## config.mk

```make
export PLATFORM = asap7
export DESIGN_NAME = pc_gen
export DESIGN_NICKNAME = d
export VERILOG_FILES = /design/src/rtl/pc_gen.sv
export SDC_FILE = /design/constraint.sdc
export NUM_CORES = 1
export LEC_CHECK = 0
export ABC_AREA = 1
export BUFFER_PORTS_ARGS = -buffer_cell BUFx2_ASAP7_75t_R
export CORE_ASPECT_RATIO = 1.1
export CORE_MARGIN = 1.5
export CORE_UTILIZATION = 60
export CORNER = TC
export CTS_CLUSTER_SIZE = 28
export DETAILED_ROUTE_END_ITERATION = 6
export HOLD_SLACK_MARGIN = 2.0
export PLACE_DENSITY = 0.84
export SLEW_MARGIN = 20
export SYNTH_ARGS = -nofsm -noshare
export SYNTH_HDL_FRONTEND = slang
export SYNTH_SLANG_ARGS = --single-unit
export TNS_END_PERCENT = 5
```

## constraint.sdc

```tcl
# times in ps, capacitances in fF
create_clock -name clk -period 409 [get_ports clk]
set_input_delay 61.35 -clock clk [delete_from_list [all_inputs] [get_ports clk]]
set_output_delay 61.35 -clock clk [all_outputs]
set_load 2 [all_outputs]
```

## src/rtl/pc_gen.sv

```systemverilog
// Fetch program counter with priority next-PC selection and a circular
// return-address stack that predicts targets for ret instructions.
module pc_gen #(
  parameter int              XLEN      = 32,
  parameter logic [XLEN-1:0] RESET_VEC = 32'h0000_0000,
  parameter int              RAS_DEPTH = 4,
  parameter int              INC       = 4
) (
  input  logic            clk,
  input  logic            rst,
  input  logic            stall,
  input  logic            PCsrc,
  input  logic [XLEN-1:0] ImmOp,
  input  logic            reg_jump,
  input  logic [XLEN-1:0] reg_addr,
  input  logic            trap,
  input  logic [XLEN-1:0] trap_vec,
  input  logic            is_call,
  input  logic            is_ret,
  output logic [XLEN-1:0] PC_out,
  output logic [XLEN-1:0] incPC,
  output logic            ras_valid,
  output logic [XLEN-1:0] ras_top,
  output logic            ras_mispredict
);

  localparam int PW = (RAS_DEPTH > 1) ? $clog2(RAS_DEPTH) : 1;
  localparam int CW = $clog2(RAS_DEPTH + 1);

  logic [XLEN-1:0] r_pc;
  logic [PW-1:0]   r_ptr;
  logic [CW-1:0]   r_count;
  logic [XLEN-1:0] r_ras [RAS_DEPTH];
  logic            r_mispredict;

  logic [XLEN-1:0] w_next_pc;
  logic [XLEN-1:0] w_branch_tgt;
  logic [XLEN-1:0] w_jalr_tgt;
  logic [PW-1:0]   w_top_idx;
  logic            w_accept;
  logic            w_wr_en;
  logic [PW-1:0]   w_wr_idx;
  logic [PW-1:0]   w_ptr_nxt;
  logic [CW-1:0]   w_count_nxt;
  logic            w_mis_nxt;

  // r_ptr names the next free slot, so the top of stack sits one below it.
  assign w_top_idx    = r_ptr - PW'(1);
  assign w_branch_tgt = r_pc + ImmOp;
  assign w_jalr_tgt   = reg_addr & ~XLEN'(1);
  assign w_accept     = ~stall & ~trap;

  assign PC_out         = r_pc;
  assign incPC          = r_pc + XLEN'(INC);
  assign ras_valid      = (r_count != CW'(0));
  assign ras_top        = ras_valid ? r_ras[w_top_idx] : XLEN'(0);
  assign ras_mispredict = r_mispredict;

  // Next-PC priority: trap, JALR, branch/JAL, stall hold, sequential.
  always_comb begin
    w_next_pc = incPC;
    if (trap) begin
      w_next_pc = trap_vec;
    end else if (PCsrc) begin
      if (reg_jump) begin
        w_next_pc = w_jalr_tgt;
      end else begin
        w_next_pc = w_branch_tgt;
      end
    end else if (stall) begin
      w_next_pc = r_pc;
    end else begin
      w_next_pc = incPC;
    end
  end

  // RAS push/pop/swap decode and mispredict detection.
  always_comb begin
    w_wr_en     = 1'b0;
    w_wr_idx    = r_ptr;
    w_ptr_nxt   = r_ptr;
    w_count_nxt = r_count;
    w_mis_nxt   = 1'b0;
    if (trap) begin
      w_ptr_nxt   = PW'(0);
      w_count_nxt = CW'(0);
    end else if (w_accept) begin
      w_mis_nxt = is_ret & PCsrc & reg_jump & ras_valid & (w_jalr_tgt != ras_top);
      case ({is_call, is_ret})
        2'b10: begin
          w_wr_en   = 1'b1;
          w_wr_idx  = r_ptr;
          w_ptr_nxt = r_ptr + PW'(1);
          if (r_count == CW'(RAS_DEPTH)) begin
            w_count_nxt = r_count;
          end else begin
            w_count_nxt = r_count + CW'(1);
          end
        end
        2'b01: begin
          if (ras_valid) begin
            w_ptr_nxt   = w_top_idx;
            w_count_nxt = r_count - CW'(1);
          end else begin
            w_ptr_nxt   = r_ptr;
            w_count_nxt = r_count;
          end
        end
        2'b11: begin
          // Coroutine swap: replace the top in place; on empty stack it is a push.
          w_wr_en = 1'b1;
          if (ras_valid) begin
            w_wr_idx = w_top_idx;
          end else begin
            w_wr_idx    = r_ptr;
            w_ptr_nxt   = r_ptr + PW'(1);
            w_count_nxt = r_count + CW'(1);
          end
        end
        default: begin
          w_wr_en = 1'b0;
        end
      endcase
    end else begin
      w_wr_en = 1'b0;
    end
  end

  // PC, RAS bookkeeping and mispredict pulse registers.
  always_ff @(posedge clk or negedge rst) begin
    if (!rst) begin
      r_pc         <= RESET_VEC;
      r_ptr        <= PW'(0);
      r_count      <= CW'(0);
      r_mispredict <= 1'b0;
    end else begin
      r_pc         <= w_next_pc;
      r_ptr        <= w_ptr_nxt;
      r_count      <= w_count_nxt;
      r_mispredict <= w_mis_nxt;
    end
  end

  // RAS entry storage.
  always_ff @(posedge clk or negedge rst) begin
    if (!rst) begin
      for (int i = 0; i < RAS_DEPTH; i++) begin
        r_ras[i] <= XLEN'(0);
      end
    end else if (w_wr_en) begin
      r_ras[w_wr_idx] <= incPC;
    end
  end

endmodule

```

Yosys cells after proc, flatten, opt, wreduce, memory -nomap -nowiden

Cells that the tools add are included.

Logic and storage cells: 72
Output and inout port bits: 98
Input bits: 104
Register bits after elaboration: 166

Bitwise operators: 9
Equality and inequality tests: 9
Reductions and logical operators: 7
$add $sub $neg: 6
Muxes and demuxes: 30
Magnitude comparators: 3

Operators by type and width:

| kind                    | count |
|---|---|
| $mux W32                | 8 |
| $bwmux W128             | 1 |
| $bmux W32 S2            | 1 |
| $demux W32 S2           | 1 |
| $add A32 B3 Y32 const B | 1 |
| $add A32 B32 Y32        | 1 |
| $ne A32 B32 Y1          | 1 |
| $mux W3                 | 5 |
| $mux W2                 | 7 |
| $ne A3 B3 Y1 const B    | 3 |
| $pmux W3 S3             | 1 |
| $ge A3 B3 Y1 const B    | 2 |
| $not A2 Y3              | 2 |
| $pmux W2 S3             | 1 |
| $and A1 B1 Y1           | 5 |
| $mux W1                 | 5 |
| $reduce_and A5 Y1       | 1 |
| $eq A2 B2 Y1 const B    | 2 |
| $reduce_bool A4 Y1      | 1 |
| $add A3 B1 Y3 const B   | 1 |
| $eq A3 B3 Y1 const B    | 1 |
| $lt A3 B1 Y1 const B    | 1 |
| $ne A3 B1 Y1 const B    | 1 |
| $reduce_and A3 Y1       | 1 |
| 9 further kinds         | 10 |

Logic depth before layout (Yosys ltp)

Gate-level depths: netlist (run 1).

Depth in word-level cells: 11
Depth in mapped cells: 13
Gate-level depth less buffers: 13

Worst setup path after synthesis (run 1)

No wires, ideal clock.

Path type: flip-flop to flip-flop
Start: register r_pc[0], in the netlist PC_out[0]
End: register r_pc[20], in the netlist PC_out[20]
Period minus slack after synthesis: 387.1 ps
Cell stages (with the launch flop): 13
Path buffers: 0
Arrival: 363.0 ps
Required time: 384.9 ps
Setup slack: 21.9 ps
Path through: DFFASRHQNx1 INVx1 NAND2x1 INVx1 FAx1 NOR3x1 NOR2x1 NOR2x1 OAI21x1 OA21x2 AND2x2 OAI21x1 AOI21x1

Longest elaborated chain between the ends: 4
Elaborated cells between the ends (all ways): 6
Those cells by class: add/sub: 2; mux: 4

Ends and longest elaborated chain:

| element                                             | line   | RTL |
|---|---|---|
| from (decl)                                         | 30     | `logic [XLEN-1:0] r_pc;` |
| from (signal assigned)                              | 137    | `r_pc <= w_next_pc;` |
| $add A32 B3 Y32 or $add A32 B32 Y32 (tied branches) | 54, 49 |  |
| $mux W32, on equally long branches                  | 70, 65 |  |
| $mux W32 (*)                                        | 64     | `end else if (PCsrc) begin` |
| $mux W32 (*)                                        | 62     | `if (trap) begin` |

Mark *: on every way between the ends. The rest lies on a longest branch, timed or not. The select of a mux whose other input is x is not followed.
A chain may end at the register's enable or synchronous reset.

Worst setup path in the final report (run 1)

Start: register r_pc[9], in the netlist PC_out[9]
End: output incPC[19]

Longest elaborated chain between the ends: 1

Ends and longest elaborated chain:

| element         | line | RTL |
|---|---|---|
| $add A32 B3 Y32 | 54   | `assign incPC = r_pc + XLEN'(INC);` |
| to (decl)       | 21   | `output logic [XLEN-1:0] incPC,` |

Every way passes these cells.

==> results of run 1 <==
==> registers in the layout, indices dropped and copies added (netlist names) <==
register and cells:
r_count 3, ras_mispredict 1, r_ptr 2, PC_out 32
r_ras 128
==> placed cells by master (no fill, tap or decap), types with 24 or more instances in the layout <==
cell type    Yosys  routed
DFFASRHQNx1    166     166
BUFx2           52     202
TIEHIx1          1     166
XNOR2x2         44      44
OAI22x1         28      28
NOR2x1         230     226
AND3x1          27      24
XOR2x2          85      85
BUFx3           18      66
AO21x1         164     164
AND2x2          43      42
AOI22x1         32      32
NAND2x1        161     159
AOI21x1        110     110
OA21x2          29      29
OAI21x1         81      81
INVx1          210     201
==> cell families (layout without fill, tap and decap cells) <==
logic type | count (synthesis) | count (layout)
AOI/OAI and AO/OA | 501 | 501
other | 1 | 166
xor gates and xnor gates | 129 | 129
adders and majority gates | 2 | 2
buffers and inverters | 311 | 549
and+or+nand+nor | 492 | 492
DFF | 166 | 166
==> per-stage QoR <==
step / total power (W) / cell area [um2]
finish: 0.00299 / 238
global route: 0.00309 / 238
CTS: 0.00296 / 236
detailed placement: 0.00253 / 228
global placement: 0.00251 / 228
floorplan: 0.00221 / 211
==> where the power goes <==
| group | total, W | internal, W | switching, W |
|---|---|---|---|
| registers | 0.000909 | 0.000751 | 0.000159 |
| clock network | 0.000421 | 0.000240 | 0.000181 |
| logic | 0.00166 | 0.000775 | 0.000889 |
| total | 0.00299 | 0.00177 | 0.00123 |
==> repair_timing <==
item,CTS,global route
hold buffers,10,3
resized for setup,29,26
pin swaps,12,12
setup buffers,12,10
endpoints found under the hold margin,10,19
setup endpoints to repair,51,54
cloned,0,0
==> worst min-delay path by stage <==
stage                             to  slack (ps)  cells past startpoint
after floorplan            PC_out[0]          40                      0
after global placement      r_ras[0]          69                      2
after detailed placement   r_ras[45]          70                      2
after CTS                  r_ras[38]           2                      1
after global routing      PC_out[31]           4                      4
final                     PC_out[30]          10                      4
==> area by class of cell <==
type                    instances  area share
clock inverters                 5     0.00172
repair buffers                294       0.104
well taps                     142      0.0174
flip-flops and latches        166       0.265
clock buffers                  26      0.0200
multi-input cells            1124       0.518
tie cells                     166      0.0305
inverters                     224      0.0432
==> worst max-delay path, stage by stage, from the launching register on <==
cell and delay (ps):
DFFASRHQNx1 68, NOR2x1 28, NAND3x2 16, NOR3x2 21
BUFx3 29, AND3x2 36, NAND2x1 13, XOR2x2 45
BUFx2 27
==> per-layer routing <==
layer / vias to the layer above / global-route usage / routed length (um)
M1: 5802 / - / -
M2: 8438 / 0.295 / 1540
M3: 1311 / 0.281 / 2590
M4: 199 / 0.0328 / 733
M5: 2 / 0.0346 / 204
M6: 0 / 0 / 0
M7: - / 0 / 0
==> impl_metrics.toml, run 1 <==
[timing]
fin_skew_ps = 7.10
setup_viol = 23
slew-limit-headroom = 0.504
fmax_ghz = 2.28
rsz0062_at_grt = "yes"
worstMarginPinSlew_ps = 159
min_period_ps = 438
fin_hold_ws_ps = 9.70
setup_slack_ps = -28.9
finalCritPeriodShare = 1.07
slew_viol_final = 0
fin_setup_tns_ps = -370
hold_viol = 0

[logic_synthesis]
syn_area_um2 = 204
netlist_top_cells_count = "230 x NOR2x1, 210 x INVx1, 166 x DFFASRHQNx1"
synth_top_area_cell = "DFFASRHQNx1"
yosysMostFrequentCell = "NOR2x1"
synth_cell_type_count = 42
ys.warnings.count = 1
synth_ff_type = "DFFASRHQNx1"
syn_area_per_cell_um2 = 0.127
synth_comb_area_leader = "compound AO/OA/AOI/OAI gates"
ys_async_sr_fraction = 1.00
synth-simple-area-share = 0.220
synth_area_leaders = "DFFASRHQNx1 31%, NOR2x1 9.9%, AO21x1 7.0%, NAND2x1 6.9%, XOR2x2 6.7%"
synth-xor-area-share = 0.101
yosysSeqAreaShare = 0.309
synth_top_area_frac = 0.309
synth-compound-area-share = 0.277
syn_inst = 1602
ys_ff_latch = 166
synthAdderAreaFrac = 0.00200

[drt]
routed_via_density = 7.34
dr.pass1.iters = 4
finalWirelength_um = 5070
wl_per_cell_um = 2.36
drtAntennaViolNets = 0
drc = 0
drt_iter0_drc = 427
route.vias.total = 15752

[placed_design]
post-place-ws_ps = 28.4
numPortBuffers = 200
dp_cells = 2081
place.detailed.hpwl_um = 4060
place.gp.congestion = 0.590

[critical_path]
crit_fanout = 6
crit_path_start = "PC_out[9]"
rrSetupSlack_ps = 37
critPathKind = "flop to output port"
endpoint = "incPC[19]"
worstPathRequired_ps = 348
r2r-end = "PC_out[14]"
critPathCaptureType = "output port"
r2r_cells = 13
worst_ep_arrival_time_ps = 377
r2r_start = "PC_out[0]"
startpoint_type = "flop"

[global_routing]
grt_max_degree = 65
grt_use_total = 0.132
overflow = 0
grt_pass1_wl_um = 7770
grt_pass1_vias = 14458

[floorplan]
initial_core_util = 0.606
coreArea_um2 = 336
die_w_um = 20.6
die_area_um2 = 460
die_height_um = 22.3
ios = 202
num_rows = 71

[final_layout]
area_growth_pct = 16.6
drive_above_1_share = 0.300
seqCellArea_um2 = 62.9
stdcell_count = 2147
nets = 2099
diodes = 0
fin_util = 0.706
fillers = 1732
multi_input_area_um2 = 123

[cts]
cts.clk_slew.worst_paths_ps = 17
cts.path.max_buffers = 2
cts_tree = "done"
cts_root_buf = "BUFx4"
h-tree-depth = 4
clk_latency_ps = 88
cts_buffers = 17
cts_sinks = 166

[status]
violations = "setup timing"
status = "finished with violations"

[worst_hold_path]
worstHoldStart = "trap_vec[30]"
hold_class = "input pin to flop"

[pwr]
p_leak_nw = 163
max-vdd-ir-drop_mv = 4.49
power-per-cell-area_mw_per_mm2 = 12600

[run]
drv_cap = 0
Power figures use the tool's default switching activity.
==> inputs of run 2 (changes only) <==
--- a/config.mk
+++ b/config.mk
@@ -14,9 +14,10 @@
 export CTS_CLUSTER_SIZE = 28
 export DETAILED_ROUTE_END_ITERATION = 6
 export HOLD_SLACK_MARGIN = 2.0
+export MAX_ROUTING_LAYER = M5
 export PLACE_DENSITY = 0.84
 export SLEW_MARGIN = 20
 export SYNTH_ARGS = -nofsm -noshare
 export SYNTH_HDL_FRONTEND = slang
 export SYNTH_SLANG_ARGS = --single-unit
-export TNS_END_PERCENT = 5
+export TNS_END_PERCENT = 100
==> run 2 against run 1 <==
Effect of this change: the flow still finishes with violations (setup timing); setup slack about the same; critical endpoint is now incPC[29]; register-to-register slack got worse by 2 ps; combinational power about the same; clock skew decreased by 1.2 ps; routed wire length increased by 1.6%.
==> impl_metrics.toml, run 2 (synthesized netlist as in run 1, its figures left out) <==
[status]
status = "finished with violations"
violations = "setup timing"

[drt]
m3WireLength_um = 2610
wl_m2_um = 1590
routed_via_density = 7.30
route.vias.total = 15850
drt_iter0_drc = 418
drtAntennaViolNets = 0
finalWirelength_um = 5150
wl_per_cell_um = 2.37
dr.pass1.iters = 4
wl_m4_um = 720
drc = 0

[worst_hold_path]
hold_class = "input pin to flop"
holdPathStages = 3

[timing]
slew_viol_final = 0
min_period_ps = 438
worstMarginPinSlew_ps = 161
finalCritPeriodShare = 1.07
fin_setup_tns_ps = -259
fin_skew_ps = 5.94
hold_viol = 0
setup_slack_ps = -28.9
setup_viol = 17
fmax_ghz = 2.28
slew-limit-headroom = 0.497
rsz0062_at_grt = "yes"

[critical_path]
critPathCaptureType = "output port"
r2r_cells = 14
crit_path_top_delay_cell = "DFFASRHQNx1"
critPathKind = "flop to output port"
startpoint_type = "flop"
worst_ep_arrival_time_ps = 377
max_stage_delay_ps = 69
worstPathRequired_ps = 348
crit_fanout = 5
path_depth = 8
crit_chain = "NOR2x2 > NAND3x2 > NOR3x2 > NAND3x2 > NOR3x2 > NAND2x2 > XOR2x2 > BUFx6f"
path_buf_inv = 1
rrSetupSlack_ps = 35
path_delay_family = "simple AND/OR/NAND/NOR gates"

[run]
drv_cap = 0

[final_layout]
nets = 2122
top_register = "r_ras"
finalInstanceArea_um2 = 240
mostFrequentLayoutCells = "225 x NOR2x1, 201 x INVx1, 198 x BUFx2"
area_growth_pct = 17.7
fillers = 1704
largest_reg_flops = 128
fin_util = 0.713
diodes = 0
seqCellArea_um2 = 62.9
final_common_cell = "NOR2x1"
multi_input_area_um2 = 123
drive_above_1_share = 0.307

[placed_design]
place.detailed.hpwl_um = 4110
post-place-ws_ps = 29.8
place_area_um2 = 228
numPortBuffers = 200
place.gp.congestion = 0.659

[pwr]
p_total_w = 0.00301
max-vdd-ir-drop_mv = 4.54
p_leak_nw = 166
power-per-cell-area_mw_per_mm2 = 12500

[global_routing]
overflow = 0
grt_pass1_vias = 14590
grt_max_degree = 66
grt_use_total = 0.174
grt_pass1_wl_um = 7820

[cts]
cts_buffers = 17
cts_sinks = 166
cts.clk_slew.worst_paths_ps = 17
clk_latency_ps = 86
cts.path.max_buffers = 2
cts_tree = "done"
h-tree-depth = 4
cts_root_buf = "BUFx4"

[floorplan]
die_height_um = 22.3
ios = 202
initial_core_util = 0.606
die_area_um2 = 460
num_rows = 71
die_w_um = 20.6
coreArea_um2 = 336
run 2: worst register-to-register path, stage by stage (launching register included):
cell,delay [ps]
DFFASRHQNx1,63
INVx1,21
NAND2x1,20
INVx1,18
FAx1,29
BUFx3,30
NOR2x1,14
NAND2x1,12
AOI21x1,23
NAND2x1,21
NAND2x1,25
AOI21x1,16
XOR2x2,37
OAI21x1,11
AOI21x1,14
run 2: final timing paths:
kind,startpoint,endpoint
worst min-delay path,trap_vec[11],PC_out[11]
min in group asynchronous,rst,r_ras[40]
worst max-delay path,PC_out[2],incPC[29]
worst max register to register,PC_out[0],PC_out[22]
worst min register to register,r_ras[12],r_ras[12]
max in group asynchronous,rst,PC_out[16]
run 2: repair_timing:
action                     CTS  global route
pin swaps                   22            23
gates resized for setup     43            23
setup buffers               34            11
setup endpoints to repair   52            28
gates cloned                 0             1
hold buffers                11             2
hold endpoints to repair    19             2
run 2: routing by layer:
| layer | vias to the layer above | share of wire | track usage |
|---|---|---|---|
| M1 | 5850 | - | - |
| M2 | 8521 | 0.31 | 0.298 |
| M3 | 1283 | 0.51 | 0.283 |
| M4 | 196 | 0.14 | 0.0270 |
| M5 | 0 | 0.044 | 0.0403 |
| M6 | 0 | 0 | - |
| M7 | - | 0 | - |
run 2: per-stage QoR:
stage / hold slack, ps / std cells
final: 4.94 / 2171
after global routing: 2.75 / 2171
after CTS: 2.19 / 2157
after detailed placement: 67.5 / 2080
after global placement: 67.5 / 2080
after floorplan: 40.2 / 1767
run 2: where the power goes:
group / switching (W) / leakage [nW] / internal (W)
Combinational: 0.000899 / 130 / 0.000792
Sequential: 0.000157 / 28.7 / 0.000750
Clock: 0.000190 / 7.14 / 0.000221
Total: 0.00125 / 166 / 0.00176
run 2: final cells by class:
| type | instances | share of cell area |
|---|---|---|
| clock inverters | 10 | 0.00346 |
| well taps | 142 | 0.0173 |
| repair buffers | 317 | 0.113 |
| inverters | 224 | 0.0430 |
| clock buffers | 22 | 0.0175 |
| multi-input cells | 1124 | 0.513 |
| flip-flops and latches | 166 | 0.262 |
| tie cells | 166 | 0.0303 |
